<file path="config.mk">
export PLATFORM = asap7
export DESIGN_NAME = dds_phase_bank
export DESIGN_NICKNAME = d
export VERILOG_FILES = /design/src/rtl/dds_phase_bank.sv
export SDC_FILE = /design/constraint.sdc
export NUM_CORES = 1
export LEC_CHECK = 0
export ABC_AREA = 1
export BUFFER_PORTS_ARGS = -buffer_cell BUFx4_ASAP7_75t_R
export CORE_ASPECT_RATIO = 1.5
export CORE_UTILIZATION = 50
export CORNER = BC
export CTS_BUF_LIST = BUFx8_ASAP7_75t_R
export DETAILED_ROUTE_END_ITERATION = 10
export HOLD_SLACK_MARGIN = 3.0
export PLACE_DENSITY = 0.68
export SYNTH_ARGS = -nofsm -noshare
export SYNTH_HDL_FRONTEND = slang
export SYNTH_SLANG_ARGS = --single-unit
</file>
<file path="constraint.sdc">
# times in ps, capacitances in fF
create_clock -name clk -period 235 [get_ports clk]
set_input_delay 35.25 -clock clk [delete_from_list [all_inputs] [get_ports clk]]
set_output_delay 35.25 -clock clk [all_outputs]
set_load 3 [all_outputs]
</file>
<file path="src/rtl/dds_phase_bank.sv">
// dds_phase_bank: multi-channel DDS phase accumulator bank with shadowed
// frequency/offset registers and a single coherent update strobe.
// Ports: clk/rst (sync, active-high); enable advances all accumulators;
//   wr_en/wr_ch/wr_sel/wr_data write one shadow register (sel 0 = freq, 1 = offset);
//   update commits every shadow register at once; sync[n] clears accumulator n;
//   phase_out packs channel n at [n*OUT_SIZE +: OUT_SIZE]; wrap[n] flags an
//   accumulator overflow aligned with phase_out; out_valid marks post-reset data.
module dds_phase_bank #(
  parameter int ACC_SIZE = 28,
  parameter int NUM_CH   = 4,
  parameter int OUT_SIZE = 12,
  parameter int CH_W     = (NUM_CH > 1) ? $clog2(NUM_CH) : 1
) (
  input  logic                       clk,
  input  logic                       rst,
  input  logic                       enable,
  input  logic                       wr_en,
  input  logic [CH_W-1:0]            wr_ch,
  input  logic                       wr_sel,
  input  logic [ACC_SIZE-1:0]        wr_data,
  input  logic                       update,
  input  logic [NUM_CH-1:0]          sync,
  output logic [NUM_CH*OUT_SIZE-1:0] phase_out,
  output logic [NUM_CH-1:0]          wrap,
  output logic                       out_valid
);

  // Shadow, active and accumulator state per channel.
  logic [ACC_SIZE-1:0] fw_sh_q  [NUM_CH];
  logic [ACC_SIZE-1:0] fw_sh_d  [NUM_CH];
  logic [ACC_SIZE-1:0] off_sh_q [NUM_CH];
  logic [ACC_SIZE-1:0] off_sh_d [NUM_CH];
  logic [ACC_SIZE-1:0] fw_act_q [NUM_CH];
  logic [ACC_SIZE-1:0] fw_act_d [NUM_CH];
  logic [ACC_SIZE-1:0] off_act_q[NUM_CH];
  logic [ACC_SIZE-1:0] off_act_d[NUM_CH];
  logic [ACC_SIZE-1:0] acc_q    [NUM_CH];
  logic [ACC_SIZE-1:0] acc_d    [NUM_CH];
  logic [NUM_CH-1:0]   carry_q;
  logic [NUM_CH-1:0]   carry_d;

  // Output stage.
  logic [NUM_CH*OUT_SIZE-1:0] phase_q;
  logic [NUM_CH*OUT_SIZE-1:0] phase_d;
  logic [NUM_CH-1:0]          wrap_q;
  logic [NUM_CH-1:0]          wrap_d;
  logic                       vld_pre_q;
  logic                       vld_pre_d;
  logic                       out_valid_q;
  logic                       out_valid_d;

  // Combinational helpers.
  logic [ACC_SIZE:0]   acc_sum [NUM_CH];
  logic [ACC_SIZE-1:0] pos_sum [NUM_CH];

  always_comb begin
    phase_d     = '0;
    carry_d     = '0;
    vld_pre_d   = 1'b1;
    // out_valid trails the first post-reset edge by one cycle, matching the
    // acc -> phase_out register stage.
    out_valid_d = vld_pre_q;
    // The carry registered with the accumulator is re-registered here so the
    // flag lines up with the first post-overflow phase value.
    wrap_d      = carry_q;

    for (int n = 0; n < NUM_CH; n++) begin
      fw_sh_d[n]  = fw_sh_q[n];
      off_sh_d[n] = off_sh_q[n];
      if (wr_en && (wr_ch == CH_W'(n))) begin
        if (wr_sel) begin
          off_sh_d[n] = wr_data;
        end else begin
          fw_sh_d[n] = wr_data;
        end
      end

      // Committing from the next-shadow value lets a same-cycle write pass
      // straight through to the active register.
      fw_act_d[n]  = update ? fw_sh_d[n]  : fw_act_q[n];
      off_act_d[n] = update ? off_sh_d[n] : off_act_q[n];

      acc_sum[n] = {1'b0, acc_q[n]} + {1'b0, fw_act_q[n]};
      if (sync[n]) begin
        acc_d[n] = '0;
      end else if (enable) begin
        acc_d[n]   = acc_sum[n][ACC_SIZE-1:0];
        carry_d[n] = acc_sum[n][ACC_SIZE];
      end else begin
        acc_d[n] = acc_q[n];
      end

      // Offset add wraps silently; only the accumulator carry drives wrap.
      pos_sum[n] = acc_q[n] + off_act_q[n];
      phase_d[n*OUT_SIZE +: OUT_SIZE] = OUT_SIZE'(pos_sum[n] >> (ACC_SIZE - OUT_SIZE));
    end
  end

  always_ff @(posedge clk) begin
    if (rst) begin
      fw_sh_q     <= '{default: '0};
      off_sh_q    <= '{default: '0};
      fw_act_q    <= '{default: '0};
      off_act_q   <= '{default: '0};
      acc_q       <= '{default: '0};
      carry_q     <= '0;
      phase_q     <= '0;
      wrap_q      <= '0;
      vld_pre_q   <= 1'b0;
      out_valid_q <= 1'b0;
    end else begin
      fw_sh_q     <= fw_sh_d;
      off_sh_q    <= off_sh_d;
      fw_act_q    <= fw_act_d;
      off_act_q   <= off_act_d;
      acc_q       <= acc_d;
      carry_q     <= carry_d;
      phase_q     <= phase_d;
      wrap_q      <= wrap_d;
      vld_pre_q   <= vld_pre_d;
      out_valid_q <= out_valid_d;
    end
  end

  assign phase_out = phase_q;
  assign wrap      = wrap_q;
  assign out_valid = out_valid_q;

endmodule

</file>
==> results of run 1 <==
[how the worst min path moves through the flow]
| stage | from | endpoint | slack [ps] | cells after the start |
|---|---|---|---|---|
| floorplan | out_valid_d$_DFF_P_ | out_valid$_SDFF_PP0_ | 33 | 1 |
| global placement | carry_q[0]$_SDFF_PP0_ | wrap[0]$_SDFF_PP0_ | 34 | 1 |
| detailed placement | out_valid_d$_DFF_P_ | out_valid$_SDFF_PP0_ | 34 | 1 |
| CTS | wr_data[19] | off_act_q[75]$_SDFFE_PP0P_ | 5 | 4 |
| global route | wr_data[19] | off_act_q[75]$_SDFFE_PP0P_ | 8 | 4 |
| finish | wr_data[19] | fw_sh_q[75]$_SDFF_PP0_ | 14 | 4 |
[routing by layer]
layer	GRT usage (%)	vias to the layer above	wire length, um
M7	0	-	0
M6	0	0	3
M5	2.37	2	302
M4	1.37	180	879
M3	28.3	1465	7730
M2	25.8	23100	4950
M1	-	16700	-
[flip-flops by register name (all words and copies together) (netlist names)]
register,flops
carry_q,4
acc_q,112
off_sh_q,112
off_act_q,112
out_valid_d,1
fw_sh_q,112
fw_act_q,112
out_valid,1
phase_out,48
wrap,4
[kinds of logic (layout without fill, tap and decap cells)]
logic type,Yosys count,after routing
AO/OA/AOI/OAI,1709,1709
XOR/XNOR,305,305
adder cells (fa/ha/maj),47,47
buffers and inverters,895,1073
flip-flops,618,618
AND/OR/NAND/NOR,1577,1577
[metrics by stage]
| step | setup slack, ps | area, um2 | util, % |
|---|---|---|---|
| after global routing | 5.54 | 655 | 53.3 |
| after global placement | 15.8 | 634 | 51.6 |
| after CTS | 13.2 | 655 | 53.3 |
| final | 12.2 | 655 | 53.3 |
| after detailed placement | 13.8 | 634 | 51.6 |
| after floorplan | 17.5 | 617 | - |
[final cells by class]
class	instances	area (um2)
tap	398	11.6
inverter	601	27.0
sequential	618	180
clock inverter	40	2.22
multi-input combinational	3638	385
fill	6641	574
clock buffer	88	15.4
timing repair buffer	344	33.2
[power groups by stage]
stage	clock, mW	combinational (mW)	sequential, mW
2_1_floorplan	0	1.69	4.49
3_3_place_gp	0	1.92	4.54
3_5_place_dp	0	1.93	4.54
4_1_cts	3.28	1.95	4.42
5_1_grt	3.42	2.03	4.43
6_report	3.25	1.95	4.42
[synthesized netlist by cell type (11+ instances only)]
cell type and instances:
NOR2x2 40, AND2x2 117, AO21x1 593, OA21x2 127, MAJx2 43, AND3x1 19
BUFx2 214, BUFx6f 28, AOI21x1 653, OR2x2 17, NOR2x1 874, NAND2x2 46
AND2x4 14, NOR3x1 11, BUFx3 30, DFFHQNx1 618, XOR2x2 197, BUFx4f 21
NAND3x1 54, INVx2 33, NAND2x1 372, INVx1 564, XNOR2x2 92, OAI21x1 318
[worst min-delay path, cell delays in order]
cell and delay, ps:
BUFx4 20, NOR2x1 11, AO21x1 15, NOR2x1 8
[cell usage in the layout (no fill, tap or decap), drive strengths merged]
cell      n
AND2    131
AND3     19
AND4      6
AO21    593
AO22      1
AO221     4
AOI21   653
AOI211    1
AOI22     4
BUF     432
DFFHQN  618
FA        4
INV     641
MAJ      43
NAND2   418
NAND3    54
NOR2    914
NOR3     11
OA21    127
OA211     4
OAI21   318
OAI22     4
OR2      17
OR3       6
OR4       1
XNOR2   102
XOR2    203
[repair_timing]
| item | CTS | global route |
|---|---|---|
| hold endpoints to repair | 208 | 0 |
| hold buffers | 41 | 0 |
| gates resized for setup | 0 | 0 |
==> results.cfg, run 1 <==
[worst_setup_path]
cp.depth = 10
critPathMaxFanout = 8
worstReg2RegStart = acc_q[6]$_SDFFE_PP0P_
cp_data_arrival_time_ps = 283
cp_common_cell = NOR2x1
critPathBufInv = 2
worst_setup_path_start_kind = flop
endpoint = acc_q[17]$_SDFFE_PP0P_
path_delay_family = flip-flops
critPathKind = flop to flop
crit_path_start = acc_q[6]$_SDFFE_PP0P_
cp.required_ps = 295
slowest_delay_ps = 61
crit_path_cell_trace = NOR2x1 -> NOR2x1 -> NOR2x1 -> INVx1 -> OAI21x1 -> INVx1 -> OAI21x1 -> AOI21x1 -> XOR2x2 -> AOI21x1
rrSetupSlack_ps = 12
rr_endpoint = acc_q[17]$_SDFFE_PP0P_
reg2regPathDepth = 10
critPathSlowestCell = DFFHQNx1
end_kind = flop

[cells_and_area]
area_growth_pct = 6.17
fin_cells = 5727
fin_nets = 5318
drive_gt1_share_pct = 22.4
n_antenna_cell = 0

[synthesis]
yosysTopAreaCellShare_pct = 29.2
synth_flop_cell = DFFHQNx1
yosys.area_share.simple_pct = 24.1
synth_fp_nets = 5195
synth_xor_area_share_pct = 7.97
ys.warnings.count = 1
synth_cell_types = 39
yosysTopAreaCell = DFFHQNx1
syn-instance-count = 5151
synth_comb_area_leader = compound AO/OA/AOI/OAI gates
ys_seq_elements = 618
yosys-top-cells-area = DFFHQNx1 29%, NOR2x1 12%, AOI21x1 12%
async_flop_share_pct = 0
synth-adder-area-share_pct = 1.05
synth-compound-area-share_pct = 29.3
synth-seq-area-share_pct = 29.2
synth.avg_cell_area_um2 = 0.120
synth_area_um2 = 617

[grt]
grt_pass1_vias = 38200
grt_max_degree = 100
grt_pass1_wl_um = 21000
overflow = 0
grt.total_usage_pct = 12.1

[timing]
worst_hold_slack_ps = 14.2
setup_violations = 0
rsz0062_at_grt = no
fin_crit_ps = 223
hold_viol_final = 0
worst_slew_pin_slew_ps = 153
fin_worst_skew_ps = 5.50
period_share_pct = 94.8
setup_tns_ps = 0
maxSlewViolCount = 0
clock.fmax_mhz = 4490
max_slew_margin_pct = 52.2

[clock_network]
clk_path_buf_depth = 3
cts.sinks = 618
h-tree-depth = 3
insertion_delay_ps = 72
cts_setup_buffers = 0
cts_tree = built
root_buffer = BUFx8
clkSlewWorstSetupHoldPaths_ps = 13
cts_buffers = 71

[route]
drc = 0
vias = 41400
wire_per_inst_um = 2.42
drtPass1Iterations = 4
drt_first_iter_violations = 594
avgViaCountPerCell = 7.23
ant_nets = 0
routed_wl_um = 13900

[placed_design]
dpl.hpwl_um = 10900
portBuffers = 92
gp_congestion = 0.614
dp_cells = 5558

[die]
ios = 93
die_y_um = 45.0
die_area_um2 = 1380
dieWidth_um = 30.7
rows = 159
core_area_um2 = 1230
start_util_pct = 50.2

[pwr]
comb_power_share_pct = 20.3
seqPwrFrac_pct = 46.0
vdd.ir_drop.worst_uv = 5470
p_int_mw = 6.78
switching_share_pct = 29.5
p_clk_share_pct = 33.8
p_per_area_nw_per_um2 = 14700
p_leak_nw = 412
switching_power_mw = 2.84
power.total_mw = 9.62

[outcome]
status = finished clean

[run]
drv_cap = 0

[min_path]
min_path_type = input port to flop
No activity file was read; power rests on OpenSTA's default activity.
==> inputs of run 2 (changes only) <==
--- a/config.mk
+++ b/config.mk
@@ -14,6 +14,7 @@
 export DETAILED_ROUTE_END_ITERATION = 10
 export HOLD_SLACK_MARGIN = 3.0
 export PLACE_DENSITY = 0.68
+export REMOVE_ABC_BUFFERS = 1
 export SYNTH_ARGS = -nofsm -noshare
 export SYNTH_HDL_FRONTEND = slang
 export SYNTH_SLANG_ARGS = --single-unit
==> results.cfg, run 2 (same netlist as run 1, synthesis figures left out) <==
[outcome]
status = finished clean

[grt]
grt_max_degree = 55
overflow = 0
grt.total_usage_pct = 12.5
grt_pass1_wl_um = 21400
grt_pass1_vias = 38600

[route]
ant_nets = 0
drt_first_iter_violations = 475
avgViaCountPerCell = 7.26
routed_wl_um = 14300
wire_per_inst_um = 2.50
vias = 41400
drc = 0
drtPass1Iterations = 4

[clock_network]
cts_setup_buffers = 0
h-tree-depth = 3
cts.sinks = 618
cts_tree = built
clkSlewWorstSetupHoldPaths_ps = 13
clk_path_buf_depth = 3
root_buffer = BUFx8
cts_buffers = 72
insertion_delay_ps = 73

[timing]
hold_viol_final = 0
maxSlewViolCount = 0
clock.fmax_mhz = 4490
worst_slew_pin_slew_ps = 179
setup_tns_ps = 0
setup_violations = 0
max_slew_margin_pct = 44.1
rsz0062_at_grt = no
setup_ws_ps = 12.4
fin_crit_ps = 223
period_share_pct = 94.7
fin_worst_skew_ps = 5.52

[die]
die_area_um2 = 1380
rows = 159
start_util_pct = 50.2
core_area_um2 = 1230
die_y_um = 45.0
ios = 93
dieWidth_um = 30.7

[pwr]
switching_share_pct = 29.7
seqPwrFrac_pct = 46.3
switching_power_mw = 2.84
p_leak_nw = 409
p_clk_share_pct = 33.2
p_per_area_nw_per_um2 = 14600
p_int_mw = 6.71
vdd.ir_drop.worst_uv = 5410
comb_power_share_pct = 20.5

[cells_and_area]
most-common-layout-cells = 874 x NOR2x1, 653 x AOI21x1, 618 x DFFHQNx1
mostFrequentLayoutCell = NOR2x1
n_antenna_cell = 0
fin_nets = 5304
fin_cells = 5708
drive_gt1_share_pct = 22.1
area_growth_pct = 5.84
final_cell_area_um2 = 653

[worst_setup_path]
cp_data_arrival_time_ps = 282
end_kind = flop
worst_setup_path_start_kind = flop
critPathMaxFanout = 8
cp.required_ps = 294
critPathKind = flop to flop

[placed_design]
gp_congestion = 0.618
portBuffers = 92
place_ws_ps = 8.96
dpl.hpwl_um = 11100
dp_cells = 5541
placed_area_um2 = 633

[run]
drv_cap = 0

[min_path]
min_path_type = input port to flop
-- run 2: metal layers --
| metal | part of all wire, % | routed length [um] | GRT usage [%] | vias to the layer above |
|---|---|---|---|---|
| M4 | 5.7 | 808 | 1.67 | 188 |
| M6 | 0 | 0 | 0 | 0 |
| M2 | 34 | 4900 | 24.7 | 23200 |
| M3 | 58 | 8230 | 30.5 | 1342 |
| M5 | 2.3 | 333 | 2.47 | 0 |
| M1 | - | - | - | 16700 |
| M7 | 0 | 0 | 0 | - |
-- run 2: cell type report --
type                            instances  area (um2)
Clock inverter                         39        1.97
Sequential cell                       618         180
Tap cell                              398        11.6
Fill cell                            6900         576
Inverter                              601        27.0
Timing Repair Buffer                  329        31.9
Multi-Input combinational cell       3638         385
Clock buffer                           85        14.9
-- run 2: worst max-delay path, stage by stage, from the launching register on --
cell,delay (ps)
DFFHQNx1,60
NOR2x1,23
NOR2x1,12
NOR2x1,12
INVx1,14
OAI21x1,12
INVx1,11
OAI21x1,18
AOI21x1,14
XOR2x2,22
AOI21x1,8
-- run 2: power by group through the flow --
stage               Combinational, mW  Sequential [mW]  Clock, mW
floorplan                        1.49             4.53          0
global placement                 1.93             4.54          0
detailed placement               1.94             4.54          0
CTS                              1.96             4.43       3.20
global route                     2.04             4.43       3.33
finish                           1.96             4.42       3.17
-- run 2: stage by stage --
step	power [mW]	hold WS [ps]	utilization, %
3_3_place_gp	6.47	33.2	51.5
4_1_cts	9.59	3.45	53.1
6_report	9.55	11.4	53.1
2_1_floorplan	6.02	30.0	-
5_1_grt	9.80	6.24	53.1
3_5_place_dp	6.48	33.3	51.5
-- run 2: worst paths after layout --
kind	from	to	slack, ps	depth (start not counted)
hold / removal	wr_data[22]	off_act_q[78]$_SDFFE_PP0P_	11	4
setup reg to reg	acc_q[6]$_SDFFE_PP0P_	acc_q[17]$_SDFFE_PP0P_	12	10
setup / recovery	acc_q[6]$_SDFFE_PP0P_	acc_q[17]$_SDFFE_PP0P_	12	10
hold reg to reg	out_valid_d$_DFF_P_	out_valid$_SDFF_PP0_	30	1
-- run 2: repair_timing --
item	in CTS	in global routing
hold endpoints to repair	219	0
hold buffers	43	0
gates resized for setup	0	0
==> inputs of run 3 (changes only) <==
--- a/config.mk
+++ b/config.mk
@@ -7,10 +7,9 @@
 export LEC_CHECK = 0
 export ABC_AREA = 1
 export BUFFER_PORTS_ARGS = -buffer_cell BUFx4_ASAP7_75t_R
-export CORE_ASPECT_RATIO = 1.5
+export CORE_ASPECT_RATIO = 2
 export CORE_UTILIZATION = 50
 export CORNER = BC
-export CTS_BUF_LIST = BUFx8_ASAP7_75t_R
 export DETAILED_ROUTE_END_ITERATION = 10
 export HOLD_SLACK_MARGIN = 3.0
 export PLACE_DENSITY = 0.68
==> results.cfg, run 3 (same netlist as run 1, synthesis figures left out) <==
[timing]
setup_violations = 0
maxSlewViolCount = 0
fin_crit_ps = 229
hold_viol_final = 0
clock.fmax_mhz = 4370
fin_worst_skew_ps = 9.37
max_slew_margin_pct = 61.8
rsz0062_at_grt = no
period_share_pct = 97.4
worst_slew_pin_slew_ps = 122

[min_path]
min_path_type = input port to flop

[worst_setup_path]
slowest_delay_ps = 61
critPathMaxFanout = 7
end_kind = flop
critPathSlowestCell = DFFHQNx1
worst_setup_path_start_kind = flop
cp_data_arrival_time_ps = 294
critPathKind = flop to flop
cp.required_ps = 300
crit_path_cell_trace = XNOR2x2 -> NOR2x2 -> NAND2x1 -> NOR2x1 -> NOR2x1 -> OAI21x1 -> XNOR2x2 -> AOI21x1 -> BUFx2

[clock_network]
cts.sinks = 618
clk_path_buf_depth = 3
h-tree-depth = 1
root_buffer = BUFx16f
clkSlewWorstSetupHoldPaths_ps = 22
cts_setup_buffers = 0
cts_tree = built
cts_buffers = 29
insertion_delay_ps = 75

[grt]
grt_max_degree = 68
grt-busiest-layer = M3
grt_use_m3_pct = 33.6
m4_usage_pct = 0.995
grt_pass1_vias = 39300
overflow = 0
grt.total_usage_pct = 12.9
grt_use_m2_pct = 22.4
grt_pass1_wl_um = 22200

[route]
drc = 0
m4_length_um = 645
ant_nets = 0
routed-wl-m3_um = 9140
wire_per_inst_um = 2.66
vias = 41400
drtPass1Iterations = 4
routed_wl_um = 15000
avgViaCountPerCell = 7.35
drt_first_iter_violations = 481
drt-m2-wl_um = 4510

[run]
drv_cap = 0

[die]
die_area_um2 = 1390
core_area_um2 = 1220
die_y_um = 51.7
rows = 183
ios = 93
start_util_pct = 50.4
dieWidth_um = 26.8

[outcome]
status = finished clean

[placed_design]
portBuffers = 92
placed_area_um2 = 633
dpl.hpwl_um = 12000
gp_congestion = 0.647

[pwr]
p_per_area_nw_per_um2 = 14900
power.total_mw = 9.76
p_leak_nw = 413
vdd.ir_drop.worst_uv = 8680

[cells_and_area]
area_growth_pct = 5.97
n_antenna_cell = 0
mostFrequentLayoutCell = NOR2x1
fin_nets = 5291
fillers = 6713
most-common-layout-cells = 874 x NOR2x1, 653 x AOI21x1, 616 x DFFHQNx1
drive_gt1_share_pct = 22.0
final_cell_area_um2 = 654
run 3: cell count changes in the layout (fill, tap and decap cells not counted), sizes merged:
cell / change
CKINVDC: +2
INV: -31
BUF: -11
run 3: per-layer routing:
layer,part of all wire [%],up-vias
M1,-,16600
M2,30,23200
M3,61,1340
M4,4.3,234
M5,4.5,4
M6,0,2
M7,0.020,-
run 3: repair_timing:
item | in CTS | in global routing
setup endpoints to repair | 0 | 3
resized for setup | 0 | 2
hold buffers | 66 | 0
endpoints found under the hold margin | 383 | 0
run 3: worst paths after layout:
check / start / end / slack (ps) / depth (start not counted)
worst min register to register: carry_q[1]$_SDFF_PP0_ / wrap[1]$_SDFF_PP0_ / 28 / 1
worst max register to register: acc_q[3]$_SDFFE_PP0P_ / acc_q[15]$_SDFFE_PP0P_ / 6 / 9
worst max-delay path: acc_q[3]$_SDFFE_PP0P_ / acc_q[15]$_SDFFE_PP0P_ / 6 / 9
worst min-delay path: wr_data[24] / off_act_q[52]$_SDFFE_PP0P_ / 13 / 5
run 3: area by class of cell:
type / instances / area [um2] / share of cell area, %
Clock buffer: 44 / 14.6 / 2.23
Clock inverter: 10 / 1.60 / 0.245
Tap cell: 366 / 10.7 / 1.63
Timing Repair Buffer: 359 / 34.3 / 5.24
Inverter: 601 / 27.0 / 4.12
Sequential cell: 618 / 180 / 27.6
Multi-Input combinational cell: 3638 / 385 / 58.9
run 3: worst max-delay path, delay by kind of cell (launching register included):
family / cells / cell delay, ps
AOI/OAI and AO/OA: 2 / 26
and+or+nand+nor: 4 / 52
buffers and inverters: 1 / 14
DFF: 1 / 61
xor gates and xnor gates: 2 / 66
run 3: power by group:
part | switching [mW] | leakage [nW] | total [mW] | internal (mW)
logic | 1.15 | 297 | 1.98 | 0.830
clock network | 1.49 | 15.8 | 3.37 | 1.89
registers | 0.210 | 101 | 4.41 | 4.20
total | 2.85 | 413 | 9.76 | 6.91
run 3: through the flow:
stage	std cells	utilization [%]	setup slack (ps)	setup TNS (ps)	hold slack [ps]
2_1_floorplan	4857	-	-227	-76797	30.0
3_3_place_gp	5516	51.7	12.4	0	32.8
4_1_cts	5636	53.4	8.40	0	3.09
5_1_grt	5636	53.4	0.000278	0	7.06
3_5_place_dp	5516	51.7	12.1	0	33.2
6_report	5636	53.4	6.06	0	13.5
